<file path="config.mk">
export PLATFORM = ihp-sg13g2
export DESIGN_NAME = brick_collide
export DESIGN_NICKNAME = d
export VERILOG_FILES = /design/src/rtl/brick_collide.sv
export SDC_FILE = /design/constraint.sdc
export NUM_CORES = 1
export LEC_CHECK = 0
export BUFFER_PORTS_ARGS = -buffer_cell sg13g2_buf_2
export CORE_MARGIN = 24
export CORE_UTILIZATION = 65
export DETAILED_ROUTE_END_ITERATION = 7
export PLACE_DENSITY = 0.94
export SLEW_MARGIN = 0
export SYNTH_ARGS = -nofsm -noshare
export SYNTH_HDL_FRONTEND = slang
export SYNTH_SLANG_ARGS = --single-unit
export TNS_END_PERCENT = 100
</file>
<file path="constraint.sdc">
create_clock -name clock -period 3.95 [get_ports clock]
set_input_delay 0.395 -clock clock [delete_from_list [all_inputs] [get_ports clock]]
set_output_delay 0.395 -clock clock [all_outputs]
set_load 0.03 [all_outputs]
</file>
<file path="src/rtl/brick_collide.sv">
// rtl/brick_collide.sv - ball-versus-brick collision engine driving the brick grid store
//
// Purpose: once per game tick (start), probe up to three grid cells at the
// ball's leading edge (X, Y, then diagonal D if X and Y both missed), clear
// breakable bricks (kinds 1..6) with the grid CLEAR command, and report the
// bounce flags, the number of bricks cleared and the first kind hit.
//
// Ports:
//   clock, reset                 single clock, synchronous active-high reset
//   start                        one-cycle tick request, accepted in IDLE only
//   ball_x, ball_y, dir_x, dir_y ball centre and direction, latched on start
//   grid_row, grid_col           registered cell address to the grid
//   grid_en, grid_func, grid_in  grid command strobe, function (CLEAR), data
//   grid_out, grid_busy          combinational brick kind at address, grid stall
//   done                         one-cycle completion pulse
//   flip_x, flip_y, hits, hit_kind  tick results, held until next start

module brick_collide #(
    parameter int COLS    = 32,
    parameter int ROWS    = 24,
    parameter int CELL_W  = 10,
    parameter int CELL_H  = 20,
    parameter int FIELD_W = 320,
    parameter int FIELD_H = 480,
    parameter int BALL_R  = 4
) (
    input  logic       clock,
    input  logic       reset,
    input  logic       start,
    input  logic [8:0] ball_x,
    input  logic [8:0] ball_y,
    input  logic       dir_x,
    input  logic       dir_y,
    output logic [6:0] grid_row,
    output logic [6:0] grid_col,
    output logic       grid_en,
    output logic [1:0] grid_func,
    output logic [2:0] grid_in,
    input  logic [2:0] grid_out,
    input  logic       grid_busy,
    output logic       done,
    output logic       flip_x,
    output logic       flip_y,
    output logic [1:0] hits,
    output logic [2:0] hit_kind
);

    typedef enum logic [3:0] {
        S_IDLE,
        S_ADDR_X,
        S_READ_X,
        S_CLR_X,
        S_ADDR_Y,
        S_READ_Y,
        S_CLR_Y,
        S_ADDR_D,
        S_READ_D,
        S_CLR_D,
        S_DONE
    } state_t;

    // Probe arithmetic is done in 10 bits so ball + radius never wraps.
    localparam logic [9:0] R_V    = 10'(BALL_R);
    localparam logic [9:0] CW_V   = 10'(CELL_W);
    localparam logic [9:0] CH_V   = 10'(CELL_H);
    localparam logic [9:0] FW_V   = 10'(FIELD_W);
    localparam logic [9:0] FH_V   = 10'(FIELD_H);
    localparam logic [9:0] ROWS_V = 10'(ROWS);
    localparam logic [9:0] COLS_V = 10'(COLS);

    state_t     state_q, state_d;
    logic [8:0] bx_q, bx_d;
    logic [8:0] by_q, by_d;
    logic       dx_q, dx_d;
    logic       dy_q, dy_d;
    logic [6:0] row_q, row_d;
    logic [6:0] col_q, col_d;
    logic       oob_q, oob_d;
    logic       flip_x_q, flip_x_d;
    logic       flip_y_q, flip_y_d;
    logic [1:0] hits_q, hits_d;
    logic [2:0] kind_q, kind_d;

    // Probe point for the current ADDR_* state.
    logic       use_dx, use_dy;
    logic       x_uf, y_uf;
    logic [9:0] px, py;
    logic [9:0] col_full, row_full;
    logic       probe_oob;
    logic [6:0] probe_row, probe_col;

    always_comb begin
        use_dx = (state_q == S_ADDR_X) || (state_q == S_ADDR_D);
        use_dy = (state_q == S_ADDR_Y) || (state_q == S_ADDR_D);
        x_uf   = 1'b0;
        y_uf   = 1'b0;
        px     = {1'b0, bx_q};
        py     = {1'b0, by_q};
        if (use_dx) begin
            if (dx_q) begin
                px = {1'b0, bx_q} + R_V;
            end else begin
                x_uf = ({1'b0, bx_q} < R_V);
                px   = {1'b0, bx_q} - R_V;
            end
        end
        if (use_dy) begin
            if (dy_q) begin
                py = {1'b0, by_q} + R_V;
            end else begin
                y_uf = ({1'b0, by_q} < R_V);
                py   = {1'b0, by_q} - R_V;
            end
        end
        col_full  = px / CW_V;
        row_full  = py / CH_V;
        probe_oob = x_uf || y_uf || (px >= FW_V) || (py >= FH_V) ||
                    (row_full >= ROWS_V) || (col_full >= COLS_V);
        // Out-of-field probes still drive an address, clamped to cell 0.
        probe_row = probe_oob ? 7'd0 : row_full[6:0];
        probe_col = probe_oob ? 7'd0 : col_full[6:0];
    end

    // An out-of-field probe reads as empty whatever the grid returns.
    logic [2:0] kind_s;
    logic       hit_s;
    logic       breakable_s;

    always_comb begin
        kind_s      = oob_q ? 3'd0 : grid_out;
        hit_s       = (kind_s != 3'd0);
        breakable_s = hit_s && (kind_s != 3'd7);
    end

    always_comb begin
        state_d  = state_q;
        bx_d     = bx_q;
        by_d     = by_q;
        dx_d     = dx_q;
        dy_d     = dy_q;
        row_d    = row_q;
        col_d    = col_q;
        oob_d    = oob_q;
        flip_x_d = flip_x_q;
        flip_y_d = flip_y_q;
        hits_d   = hits_q;
        kind_d   = kind_q;

        case (state_q)
            S_IDLE: begin
                if (start) begin
                    bx_d     = ball_x;
                    by_d     = ball_y;
                    dx_d     = dir_x;
                    dy_d     = dir_y;
                    flip_x_d = 1'b0;
                    flip_y_d = 1'b0;
                    hits_d   = 2'd0;
                    kind_d   = 3'd0;
                    state_d  = S_ADDR_X;
                end
            end
            S_ADDR_X, S_ADDR_Y, S_ADDR_D: begin
                if (!grid_busy) begin
                    row_d = probe_row;
                    col_d = probe_col;
                    oob_d = probe_oob;
                    case (state_q)
                        S_ADDR_X: state_d = S_READ_X;
                        S_ADDR_Y: state_d = S_READ_Y;
                        default:  state_d = S_READ_D;
                    endcase
                end
            end
            S_READ_X: begin
                if (!grid_busy) begin
                    if (hit_s) begin
                        flip_x_d = 1'b1;
                        if (kind_q == 3'd0) kind_d = kind_s;
                    end
                    if (breakable_s) begin
                        hits_d  = hits_q + 2'd1;
                        state_d = S_CLR_X;
                    end else begin
                        state_d = S_ADDR_Y;
                    end
                end
            end
            S_READ_Y: begin
                if (!grid_busy) begin
                    if (hit_s) begin
                        flip_y_d = 1'b1;
                        if (kind_q == 3'd0) kind_d = kind_s;
                    end
                    if (breakable_s) begin
                        hits_d  = hits_q + 2'd1;
                        state_d = S_CLR_Y;
                    end else if (flip_x_q || hit_s) begin
                        state_d = S_DONE;
                    end else begin
                        // Diagonal only when both edge probes were clear.
                        state_d = S_ADDR_D;
                    end
                end
            end
            S_READ_D: begin
                if (!grid_busy) begin
                    if (hit_s) begin
                        flip_x_d = 1'b1;
                        flip_y_d = 1'b1;
                        if (kind_q == 3'd0) kind_d = kind_s;
                    end
                    if (breakable_s) begin
                        hits_d  = hits_q + 2'd1;
                        state_d = S_CLR_D;
                    end else begin
                        state_d = S_DONE;
                    end
                end
            end
            S_CLR_X: if (!grid_busy) state_d = S_ADDR_Y;
            S_CLR_Y: if (!grid_busy) state_d = S_DONE;
            S_CLR_D: if (!grid_busy) state_d = S_DONE;
            S_DONE:  state_d = S_IDLE;
            default: state_d = S_IDLE;
        endcase
    end

    always_ff @(posedge clock) begin
        if (reset) begin
            state_q  <= S_IDLE;
            bx_q     <= 9'd0;
            by_q     <= 9'd0;
            dx_q     <= 1'b0;
            dy_q     <= 1'b0;
            row_q    <= 7'd0;
            col_q    <= 7'd0;
            oob_q    <= 1'b0;
            flip_x_q <= 1'b0;
            flip_y_q <= 1'b0;
            hits_q   <= 2'd0;
            kind_q   <= 3'd0;
        end else begin
            state_q  <= state_d;
            bx_q     <= bx_d;
            by_q     <= by_d;
            dx_q     <= dx_d;
            dy_q     <= dy_d;
            row_q    <= row_d;
            col_q    <= col_d;
            oob_q    <= oob_d;
            flip_x_q <= flip_x_d;
            flip_y_q <= flip_y_d;
            hits_q   <= hits_d;
            kind_q   <= kind_d;
        end
    end

    logic in_clr;
    assign in_clr = (state_q == S_CLR_X) || (state_q == S_CLR_Y) || (state_q == S_CLR_D);

    // Gated by reset so an aborting tick can never land a CLEAR on the grid.
    assign grid_en   = in_clr && !grid_busy && !reset;
    assign grid_func = 2'b00;
    assign grid_in   = 3'b000;
    assign grid_row  = row_q;
    assign grid_col  = col_q;
    assign done      = (state_q == S_DONE);
    assign flip_x    = flip_x_q;
    assign flip_y    = flip_y_q;
    assign hits      = hits_q;
    assign hit_kind  = kind_q;

endmodule
</file>
Yosys cells after proc, flatten, opt, wreduce, memory -nomap -nowiden
Index checks and enable logic that the tools add are counted.
{"block": "totals", "latchBits": 0, "wordCells": 123, "ram_bits": 0, "rom_bits": 0, "ff_bits": 46, "inputBits": 27, "mem_count": 0}
{"block": "classes", "mul": 0, "n_eq_ne": 26, "n_shift": 0, "n_reduce_logical": 33, "mux": 38, "magnitude_cmp": 6, "bitwise_logic": 1, "n_div": 2, "add_sub_neg": 5}
{"cell": "$mux 10", "count": 4}
{"cell": "$mux 4", "count": 9}
{"cell": "$pmux 4 s7", "count": 1}
{"cell": "$add 9x3->10 const B", "count": 2}
{"cell": "$ge 10x9->1 const B", "count": 2}
{"cell": "$ne 2x2->1 const B", "count": 10}
{"cell": "$sub 9x3->10 const B", "count": 2}
{"cell": "$lt 9x3->1 const B", "count": 2}
{"cell": "$mux 3", "count": 6}
{"cell": "$eq 4x3->1 const B", "count": 4}
{"cell": "$mux 7", "count": 2}
{"cell": "$eq 4x4->1 const B", "count": 3}
{"cell": "$reduce_and 4->1", "count": 3}
{"cell": "$div 10x4->10 const B", "count": 1}
{"cell": "$div 10x5->10 const B", "count": 1}
{"cell": "$ge 10x5->1 const B", "count": 1}
{"cell": "$ge 10x6->1 const B", "count": 1}
{"cell": "$logic_or 1x1->1", "count": 10}
{"cell": "$ne 2x1->1 const B", "count": 5}
{"cell": "$eq 4x2->1 const B", "count": 2}
{"cell": "$mux 2", "count": 4}
{"cell": "$pmux 4 s2", "count": 1}
{"cell": "$mux 1", "count": 7}
{"cell": "$reduce_and 7->1", "count": 1}
{"cell": "17 further kinds", "count": 27}

Logic depth before layout (Yosys ltp)
Gate-level depths: netlist of the first run.
{"block": "depth", "word_depth": 9, "mapped_depth": 15, "ltp_nobuf": 10}

Worst setup path before layout of the first run
No wires, ideal clock.
{"block": "synth_path", "path_kind": "register -> register", "start": "register bx_q[2]", "end": "register col_q[0] (netlist: grid_col[0])", "path_stages_with_launch": 14, "setup_slack_ns": 2.002, "required_ns": 3.831, "arrival_ns": 1.829, "cell_sequence": "dfrbpq_1 > buf_8 > or4_1 > buf_4 > nor4_2 > mux2_1 > o21ai_1 > buf_1 > and4_1 > a221oi_1 > mux2_1 > a221oi_1 > o21ai_1 > a21o_1"}
{"block": "synth_between", "elab_chain_len": 9, "word_cells_on_any_way": 16, "cone_classes": "add/sub (2); div (1); order compare (3); mux (5); reduce/logical (5)"}
{"element": "start: declaration", "line_no": "72", "source": "logic [8:0] bx_q, bx_d;"}
{"element": "start signal: assignment", "line_no": "232", "source": "bx_q <= 9'd0;"}
{"element": "start signal: assignment", "line_no": "245", "source": "bx_q <= bx_d;"}
{"element": "branches (longest 8 deep; another with $sub 9x3->10)"}
{"element": "$mux 7 (*)", "line_no": "121", "source": "probe_col = probe_oob ? 7'd0 : col_full[6:0];"}
{"element": "end signal: assignment", "line_no": "250", "source": "col_q <= col_d;"}
{"element": "end: declaration", "line_no": "77", "source": "logic [6:0] col_q, col_d;"}
Mark *: on every way between the ends.
A chain may end at the register's enable or synchronous reset.

Worst setup path in the final report of the first run
{"block": "layout_path", "start": "register state_q[1]", "end": "register row_q[0] (netlist: grid_row[0])"}
{"block": "layout_between", "elab_chain_len": 9, "word_cells_on_any_way": 23, "cone_classes": "div (2); order compare (4); eq/ne (3); mux (5); reduce/logical (9)"}
{"element": "start: declaration", "line_no": "71", "source": "state_t state_q, state_d;"}
{"element": "start signal: assignment", "line_no": "244", "source": "state_q <= state_d;"}
{"element": "branches (longest 9 deep; another with $div 10x5->10)"}
{"element": "end signal: assignment", "line_no": "249", "source": "row_q <= row_d;"}
{"element": "end: declaration", "line_no": "76", "source": "logic [6:0] row_q, row_d;"}
Several ways; the timed one is not identified.

==> results of run 1 <==
==> final timing paths <==
kind                               endpoint
worst min register to register  grid_col[1]
worst max-delay path            grid_row[0]
worst max register to register  grid_row[0]
worst min-delay path            grid_col[1]
==> cells in the mapped netlist, drive strengths merged (5+ instances only) <==
cell,count,share of area
or3,13,0.023
or2,6,0.0074
nand2b,7,0.0087
nor2,56,0.057
a221oi,13,0.026
a21o,9,0.016
or4,5,0.0099
xnor2,14,0.028
xor2,9,0.018
nor4,15,0.027
inv,15,0.011
dfrbpq,39,0.26
a22oi,21,0.031
and4,5,0.0099
mux2,9,0.022
and3,5,0.0087
nand3,22,0.027
nand4,17,0.025
and2,13,0.016
nor3,26,0.034
nor2b,13,0.017
nand3b,7,0.012
nand2,71,0.072
a21oi,60,0.076
buf,74,0.10
o21ai,42,0.052
==> through the flow <==
step,cells,cell area (µm²),power (W)
floorplan,634,7660,0.00168
global placement,643,7580,0.00177
detailed placement,643,7580,0.00182
CTS,653,7710,0.00200
global route,653,7710,0.00217
finish,653,7710,0.00202
==> worst min-delay path, cell delays in order (launching register included) <==
cell and delay, ps:
dfrbpq_1 180, nand2_1 40, a21oi_1 50
==> metal layers <==
| layer | share of wire | track usage | vias to the layer above |
|---|---|---|---|
| Metal3 | 0.45 | 0.128 | 215 |
| Metal1 | - | - | 2162 |
| Metal4 | 0.068 | 0.000955 | 0 |
| Metal5 | 0 | 0 | - |
| Metal2 | 0.49 | 0.213 | 1924 |
==> kinds of logic (layout without fill, tap and decap cells) <==
logic type	Yosys count	after routing	synth area share
simple gates	281	281	0.354
compound gates	145	145	0.200
buf+inv	89	108	0.115
flops	39	39	0.261
xor+xnor	23	23	0.0455
mux	9	9	0.0223
other cells	2	48	0.00198
==> power by group <==
part | switching [W] | internal [W] | total (W)
clock | 0.0000925 | 0.0000843 | 0.000177
combinational | 0.000724 | 0.000436 | 0.00116
sequential | 0.0000482 | 0.000632 | 0.000680
total | 0.000864 | 0.00115 | 0.00202
==> flip-flops by register name, summed over array words and instances, names as in the netlist <==
name,flops
bx_q,8
by_q,7
grid_col,5
grid_row,5
state_q,4
hit_kind,3
hits,2
dx_q,1
dy_q,1
flip_x,1
flip_y,1
oob_q,1
==> final cells by class <==
class                           instances  area, µm²  area share
Clock buffer                            9        131      0.0169
Clock inverter                          1       5.44    0.000706
Inverter                               15       81.6      0.0106
Multi-Input combinational cell        458       4560       0.591
Sequential cell                        39       1910       0.248
Tie cell                               48        348      0.0452
Timing Repair Buffer                   83        679      0.0880
==> results.txt, run 1 <==
Metal3 wire length - 6.39 mm
WL final - 14.4 mm
Vias per Instance - 6.59
Main synth FF type - dfrbpq_1
Initial drt markers - 526
RSZ-0062 raised after global routing - no
Initial antenna violation count - 0
F_max - 414 MHz
Remaining DRCs - 0
Final min period - 2410 ps
Hold Fails Final Rpt - 0
N_diodes - 0
Die X - 154 µm
CP bufs+invs - 1
Mapped cell area - 7330 µm²
Fin worst setup slack - 1540 ps
Post-CTS Setup Repair Bufs - 0
DRT Pass-1 Iters - 5
Routed Antenna Nets - 0
Tot GR Track Use - 0.0829
Relative slew slack - 0.813
Initial Utilization - 0.677
Vias in the first global route - 4059
I/O Pins - 55
First-pass GRT wire length - 23.8 mm
Slowest-stage cell, CP - a221oi_1
Pins over their fanout limit - 0
Routed wl Metal4 - 979 µm
Fin Setup TNS - 0 ps
Total CTS buffers - 9
Clock-pin slew on the worst setup and hold paths - 50 ps
Drt wl/cell - 22.0 µm
Core box area - 10800 µm²
Total grt overflow - 0
Pwr per Cell Area - 261 nW/µm²
Cts repair resizes - 0
Final net count - 681
Chip height - 154 µm
H-tree levels - 3
Critical path peak fanout - 8
Final slew viol count - 0
TritonCTS clock tree - done
Fillers - 534
Clock Path Buffers - 2
Hpwl dp - 11.5 mm
Final core area utilization - 0.713
Post-Synthesis Cells - 588
Critical path data required time - 4060 ps
Min-delay src - grid_col[1]
WL Metal2 - 6.98 mm
Tap cells - 0
Maximum single-stage delay on the critical path - 420 ps
Share of cells above drive strength 1 - 0.0995
Largest net degree at the start of global routing - 9
Critical path, cell by cell - buf_1, xnor2_1, nand3_1, o21ai_1, and2_1, nor2_1, a221oi_1, nand3_1, a21o_1, nand4_1, nand3b_1
Root Buffer - buf_4
Row Count - 27
Arr. time, crit path - 2520 ps
Top delay family on crit path - compound AO/OA/AOI/OAI gates
Commonest non-fill, non-tap cells in the layout - nand2_1 (68), a21oi_1 (58), nor2_1 (53)
Ys Warns - 1
Syn avg cell area - 12.5 µm²
WP depth - 11
Leakage power - 227 nW
Total number of vias - 4301
Flops & latches, synth - 39
Worst min path class - register to register
Most common cell after layout, fill and taps aside - nand2_1
Maximum vdd drop - 2930 µV
Worst Reg-to-Reg Cells - 11
PortBufs - 42
Die area - 23800 µm²
Launching point of the worst reg2reg path - state_q[1]
Most common cell on crit path - nand3_1
Gpl congestion - 0.527
Reg2Reg Setup Slack - 1540 ps
Clock sinks - 39
Startpoint Class - register
Final setup fails - 0
Kind of critical path - register to register
Least-Margin Pin Slew - 468 ps
Hold depth - 2
CP Capture Type - register
Worst-case setup slack after placement - 1630 ps
Register area share after synthesis - 0.261
Later-pin clock latency in the skew report - 230 ps
Distinct cells, synth - 38
Max-cap violation count - 0
Critical path startpoint - state_q[1]
Area delta synth->final - 5.25%
Run status - finished clean
# hold bufs at CTS - 0
Hold WS - 296 ps
Period utilization - 0.611
Clk_skew - 9.33 ps
(Power assumes the default switching activity.)
==> run 2: changes to the inputs <==
--- a/config.mk
+++ b/config.mk
@@ -7,9 +7,9 @@
 export LEC_CHECK = 0
 export BUFFER_PORTS_ARGS = -buffer_cell sg13g2_buf_2
 export CORE_MARGIN = 24
-export CORE_UTILIZATION = 65
+export CORE_UTILIZATION = 60
 export DETAILED_ROUTE_END_ITERATION = 7
-export PLACE_DENSITY = 0.94
+export PLACE_DENSITY = 0.88
 export SLEW_MARGIN = 0
 export SYNTH_ARGS = -nofsm -noshare
 export SYNTH_HDL_FRONTEND = slang
==> constraint.sdc (replaced) <==
create_clock -name clock -period 2.41 [get_ports clock]
set_input_delay 0.241 -clock clock [delete_from_list [all_inputs] [get_ports clock]]
set_output_delay 0.241 -clock clock [all_outputs]
set_load 0.03 [all_outputs]
==> run 2 against run 1 <==
Largest cell class unchanged. Final area rose by 0.59%. Largest power group unchanged. Sequential power increased by 65%. Critical path type unchanged. Total power increased by 65%. Final cell count increased by 0.77%. Sequential share of layout area is 0.14 points lower.
==> results.txt, run 2 (synthesized netlist as in run 1, its figures left out) <==
TritonCTS clock tree - done (unchanged)
Gpl congestion - 0.517 (was 0.527)
RSZ-0062 raised after global routing - no (unchanged)
Hpwl dp - 11.9 mm (was 11.5 mm)
Maximum single-stage delay on the critical path - 270 ps (was 420 ps)
Run status - finished clean (unchanged)
GR Util Metal4 - 0.00455 (was 0.000955)
Startpoint Class - register (unchanged)
Commonest non-fill, non-tap cells in the layout - nand2_1 (68), a21oi_1 (58), nor2_1 (53) (unchanged)
First-pass GRT wire length - 23.9 mm (was 23.8 mm)
Die area - 25100 µm² (was 23800 µm²)
Top Usage Layer GRT - Metal2 (unchanged)
Reg2Reg Setup Slack - 170 ps (was 1540 ps)
Final slew viol count - 0 (unchanged)
Relative slew slack - 0.854 (was 0.813)
Routed wl Metal4 - 978 µm (was 979 µm)
Clock Path Buffers - 2 (unchanged)
Most common cell after layout, fill and taps aside - nand2_1 (unchanged)
Fin Setup TNS - 0 ps (unchanged)
Initial Utilization - 0.627 (was 0.677)
Initial antenna violation count - 0 (unchanged)
Total CTS buffers - 9 (unchanged)
CP bufs+invs - 0 (was 1)
Max-cap violation count - 0 (unchanged)
CP Capture Type - register (unchanged)
Total number of vias - 4401 (was 4301)
Final net count - 686 (was 681)
Share of cells above drive strength 1 - 0.102 (was 0.0995)
Pins over their fanout limit - 0 (unchanged)
Clk_skew - 5.94 ps (was 9.33 ps)
Placed cells - 646 (was 643)
Placed cell areas - 7600 µm² (was 7580 µm²)
Maximum vdd drop - 7920 µV (was 2930 µV)
Internal power - 0.00190 W (was 0.00115 W)
Root Buffer - buf_4 (unchanged)
Least-Margin Pin Slew - 366 ps (was 468 ps)
Sw power - 0.00143 W (was 0.000864 W)
Total grt overflow - 0 (unchanged)
Comb power frac - 0.575 (about the same)
Final min period - 2240 ps (was 2410 ps)
Critical path, cell by cell - nand2b_1, nor4_2, mux2_1, o21ai_1, and4_1, a221oi_1, mux2_1, a221oi_1, o21ai_1, a21o_1 (was buf_1, xnor2_1, nand3_1, o21ai_1, and2_1, nor2_1, a221oi_1, nand3_1, a21o_1, nand4_1, nand3b_1)
Largest net degree at the start of global routing - 9 (unchanged)
WL Metal2 - 7.24 mm (was 6.98 mm)
Post-route cell area - 7760 µm² (was 7710 µm²)
Drt wl/cell - 22.5 µm (was 22.0 µm)
Remaining DRCs - 0 (unchanged)
Largest Register - bx_q (unchanged)
Metal2 GRT Util - 0.195 (was 0.213)
Period utilization - 0.929 (was 0.611)
Vias per Instance - 6.69 (was 6.59)
# hold bufs at CTS - 0 (unchanged)
Fillers - 612 (was 534)
DRT Pass-1 Iters - 5 (unchanged)
Top delay family on crit path - compound AO/OA/AOI/OAI gates (unchanged)
Final setup fails - 0 (unchanged)
Clock-pin slew on the worst setup and hold paths - 50 ps (about the same)
Switching part of the total - 0.429 (about the same)
WL final - 14.8 mm (was 14.4 mm)
Area delta synth->final - 5.87% (was 5.25%)
Leakage power - 278 nW (was 227 nW)
Chip height - 159 µm (was 154 µm)
Layout Cells excl Fill - 658 (was 653)
PortBufs - 42 (unchanged)
Slowest-stage cell, CP - dfrbpq_1 (was a221oi_1)
Arr. time, crit path - 2360 ps (was 2520 ps)
Critical path peak fanout - 7 (was 8)
Flop pwr share - 0.337 (about the same)
Later-pin clock latency in the skew report - 230 ps (about the same)
Initial drt markers - 404 (was 526)
Final core area utilization - 0.664 (was 0.713)
Routed Antenna Nets - 0 (unchanged)
Tot GR Track Use - 0.0769 (was 0.0829)
H-tree levels - 3 (unchanged)
Critical path data required time - 2530 ps (was 4060 ps)
GR Layer Usage Metal3 - 0.117 (was 0.128)
Pwr per Cell Area - 430 nW/µm² (was 261 nW/µm²)
Hold WS - 184 ps (was 296 ps)
Clock sinks - 39 (unchanged)
Die X - 159 µm (was 154 µm)
Kind of critical path - register to register (unchanged)
Max FFs per register - 8 (unchanged)
Hold Fails Final Rpt - 0 (unchanged)
Vias in the first global route - 4050 (was 4059)
Core box area - 11700 µm² (was 10800 µm²)
Worst min path class - primary input to register (was register to register)
Tap cells - 0 (unchanged)
Row Count - 28 (was 27)
Clk pwr share - 0.088 (about the same)
Top flop regs - bx_q: 8 flops, by_q: 7 flops (unchanged)
F_max - 447 MHz (was 414 MHz)
I/O Pins - 55 (unchanged)
N_diodes - 0 (unchanged)
Metal3 wire length - 6.57 mm (was 6.39 mm)
==> run 2: cell types whose count changed in the layout (fill, tap and decap cells not counted), sizes merged <==
cell / delta
buf: +5
==> run 2: cell type report <==
type / count / area (µm²) / share of cell area
sequential: 39 / 1910 / 0.246
timing repair buffer: 88 / 724 / 0.0933
tie: 48 / 348 / 0.0449
clock buffer: 9 / 131 / 0.0168
clock inverter: 1 / 5.44 / 0.000701
multi-input combinational: 458 / 4560 / 0.588
inverter: 15 / 81.6 / 0.0105
==> run 2: layer usage <==
layer	up-vias	part of all wire
Metal5	-	0.00054
Metal4	4	0.066
Metal3	216	0.44
Metal2	2002	0.49
Metal1	2179	-
==> run 2: worst register-to-register path, delay by kind of cell (launching register included) <==
| family | cells | stage delay (ps) |
|---|---|---|
| flops | 1 | 270 |
| mux | 2 | 390 |
| simple gates | 3 | 720 |
| compound gates | 5 | 750 |
==> run 2: what timing repair did <==
| action | 4_1_cts | 5_1_grt |
|---|---|---|
| endpoints found under the setup margin | 0 | 2 |
| resized for setup | 0 | 0 |
| setup buffers | 0 | 2 |
==> run 2: per-stage QoR <==
stage | worst slack (ps) | power, W
5_1_grt | 6.03 | 0.00357
6_report | 172 | 0.00334
3_5_place_dp | 202 | 0.00300
3_3_place_gp | 267 | 0.00292
2_1_floorplan | 462 | 0.00275
4_1_cts | 185 | 0.00330
==> run 2: power by group through the flow <==
stage / logic (W) / registers [W] / clock network [W]
floorplan: 0.00163 / 0.00112 / 0
global route: 0.00211 / 0.00114 / 0.000327
detailed placement: 0.00186 / 0.00114 / 0
CTS: 0.00187 / 0.00113 / 0.000303
finish: 0.00192 / 0.00112 / 0.000294
global placement: 0.00179 / 0.00113 / 0
==> run 2: worst paths after layout <==
| kind | from | end | depth (start not counted) |
|---|---|---|---|
| hold / removal | ball_y[7] | by_q[7] | 3 |
| hold reg to reg | grid_col[2] | grid_col[2] | 2 |
| setup / recovery | state_q[0] | grid_col[0] | 10 |
| setup reg to reg | state_q[0] | grid_col[0] | 10 |
==> run 3: changes to the inputs <==
--- a/config.mk
+++ b/config.mk
@@ -7,9 +7,10 @@
 export LEC_CHECK = 0
 export BUFFER_PORTS_ARGS = -buffer_cell sg13g2_buf_2
 export CORE_MARGIN = 24
-export CORE_UTILIZATION = 60
+export CORE_UTILIZATION = 61
+export CTS_BUF_LIST = sg13g2_buf_8
 export DETAILED_ROUTE_END_ITERATION = 7
-export PLACE_DENSITY = 0.88
+export PLACE_DENSITY = 0.9
 export SLEW_MARGIN = 0
 export SYNTH_ARGS = -nofsm -noshare
 export SYNTH_HDL_FRONTEND = slang
==> run 3 against run 2 <==
Register-to-register slack worse by 40 ps. Setup slack worse by 38 ps. Global-route usage is 0.41 points higher. Sequential power about the same. Critical endpoint is now grid_col[1]. Maximum frequency down 1.7%. Sequential cell count unchanged. Final cell count increased by 0.30%. Critical path type unchanged. Routed wire length decreased by 0.28%. Sequential share of layout area fell by 0.28 points.
==> results.txt, run 3 (synthesized netlist as in run 1, its figures left out) <==
Run status - finished clean (unchanged)
Final core area utilization - 0.678 (was 0.664)
Fillers - 614 (was 612)
Critical path peak fanout - 7 (unchanged)
Post-route cell area - 7850 µm² (was 7760 µm²)
CP bufs+invs - 0 (unchanged)
Die X - 158 µm (was 159 µm)
Leakage power - 266 nW (was 278 nW)
Tot GR Track Use - 0.0810 (was 0.0769)
Seq. cell area - 1910 µm² (unchanged)
Total CTS buffers - 9 (unchanged)
Relative slew slack - 0.836 (was 0.854)
Chip height - 158 µm (was 159 µm)
Arr. time, crit path - 2320 ps (was 2360 ps)
Kind of critical path - register to register (unchanged)
Top flop regs - bx_q: 8 flops, by_q: 7 flops (unchanged)
Total grt overflow - 0 (unchanged)
Root Buffer - buf_8 (was buf_4)
Critical path, cell by cell - or4_1, nor4_2, mux2_1, o21ai_1, and4_1, a221oi_1, mux2_1, a221oi_1, o21ai_1, a21oi_1 (was nand2b_1, nor4_2, mux2_1, o21ai_1, and4_1, a221oi_1, mux2_1, a221oi_1, o21ai_1, a21o_1)
Launching point of the worst reg2reg path - bx_q[4] (was state_q[0])
Area delta synth->final - 7.08% (was 5.87%)
CP Capture Type - register (unchanged)
Period utilization - 0.944 (was 0.929)
Row Count - 28 (unchanged)
Vias in the first global route - 4078 (was 4050)
Worst min path class - primary input to register (unchanged)
Startpoint Class - register (unchanged)
Hold Fails Final Rpt - 0 (unchanged)
Largest Register - bx_q (unchanged)
Final min period - 2280 ps (was 2240 ps)
Hpwl dp - 11.9 mm (about the same)
TritonCTS clock tree - done (unchanged)
Clock sinks - 39 (unchanged)
Later-pin clock latency in the skew report - 170 ps (was 230 ps)
Die area - 24800 µm² (was 25100 µm²)
Critical path data required time - 2450 ps (was 2530 ps)
Pins over their fanout limit - 0 (unchanged)
Initial antenna violation count - 0 (unchanged)
Max-cap violation count - 0 (unchanged)
Total number of vias - 4379 (was 4401)
Min-delay src - ball_y[3] (was ball_y[7])
Critical path startpoint - bx_q[4] (was state_q[0])
Core box area - 11600 µm² (was 11700 µm²)
N_diodes - 0 (unchanged)
Max FFs per register - 8 (unchanged)
Gpl congestion - 0.522 (was 0.517)
First-pass GRT wire length - 24.0 mm (was 23.9 mm)
# hold bufs at CTS - 0 (unchanged)
Clock Path Buffers - 2 (unchanged)
Tap cells - 0 (unchanged)
Clock-pin slew on the worst setup and hold paths - 30 ps (was 50 ps)
Initial drt markers - 352 (was 404)
Placed cell areas - 7590 µm² (was 7600 µm²)
Slowest-stage cell, CP - or4_1 (was dfrbpq_1)
Routed Antenna Nets - 0 (unchanged)
Final net count - 688 (was 686)
Pwr per Cell Area - 447 nW/µm² (was 430 nW/µm²)
Largest net degree at the start of global routing - 9 (unchanged)
PortBufs - 42 (unchanged)
Final slew viol count - 0 (unchanged)
Most common cell after layout, fill and taps aside - nand2_1 (unchanged)
Drt wl/cell - 22.4 µm (was 22.5 µm)
Clk_skew - 3.82 ps (was 5.94 ps)
Commonest non-fill, non-tap cells in the layout - nand2_1 (68), a21oi_1 (58), nor2_1 (53) (unchanged)
Fin Setup TNS - 0 ps (unchanged)
H-tree levels - 3 (unchanged)
I/O Pins - 55 (unchanged)
F_max - 439 MHz (was 447 MHz)
RSZ-0062 raised after global routing - no (unchanged)
Top delay family on crit path - compound AO/OA/AOI/OAI gates (unchanged)
Maximum single-stage delay on the critical path - 290 ps (was 270 ps)
Maximum vdd drop - 5710 µV (was 7920 µV)
Area of the multi-input gates - 4560 µm² (unchanged)
Share of cells above drive strength 1 - 0.100 (was 0.102)
Remaining DRCs - 0 (unchanged)
WL final - 14.8 mm (about the same)
Initial Utilization - 0.633 (was 0.627)
Vias per Instance - 6.63 (was 6.69)
Final setup fails - 0 (unchanged)
Least-Margin Pin Slew - 410 ps (was 366 ps)
DRT Pass-1 Iters - 4 (was 5)
[run 3: timing repair]
action	CTS	global route
setup buffers	0	6
endpoints found under the setup margin	0	4
endpoints found under the hold margin	0	0
resized for setup	0	0
[run 3: routing by layer]
layer | vias up | GRT usage | wire (µm)
Metal1 | 2175 | - | -
Metal2 | 1975 | 0.212 | 7270
Metal3 | 229 | 0.121 | 6420
Metal4 | 0 | 0.00186 | 1060
Metal5 | - | 0 | 0
[run 3: path summary, 6_finish.rpt]
| check | to | cells after the start | slack, ps |
|---|---|---|---|
| setup / recovery | grid_col[1] | 10 | 130 |
| hold / removal | by_q[3] | 3 | 240 |
| setup reg to reg | grid_col[1] | 10 | 130 |
| hold reg to reg | grid_col[2] | 2 | 300 |
[run 3: per-stage QoR]
stage | hold slack, ps | power, W | instances | setup slack, ps
after CTS | 223 | 0.00346 | 654 | 161
after detailed placement | 289 | 0.00299 | 644 | 213
after global placement | 287 | 0.00291 | 644 | 285
final | 236 | 0.00351 | 660 | 134
after floorplan | 277 | 0.00275 | 634 | 462
after global routing | 229 | 0.00375 | 660 | 9.10
[run 3: layout make-up]
type,instances,share of cell area
clock inverter,1,0.000693
multi-input combinational,458,0.581
tie,48,0.0444
clock buffer,9,0.0270
sequential,39,0.243
inverter,15,0.0104
timing repair buffer,90,0.0932
[run 3: power by group]
group / total [W] / switching, W / internal (W)
logic: 0.00193 / 0.00119 / 0.000739
clock network: 0.000454 / 0.000179 / 0.000275
registers: 0.00113 / 0.0000892 / 0.00104
total: 0.00351 / 0.00146 / 0.00205
[run 3: worst register-to-register path, stage by stage, from the launching register on]
cell and delay (ps):
dfrbpq_1 240, or4_1 290, nor4_2 210, mux2_1 240, o21ai_1 280, and4_1 230
a221oi_1 50, mux2_1 160, a221oi_1 230, o21ai_1 130, a21oi_1 90
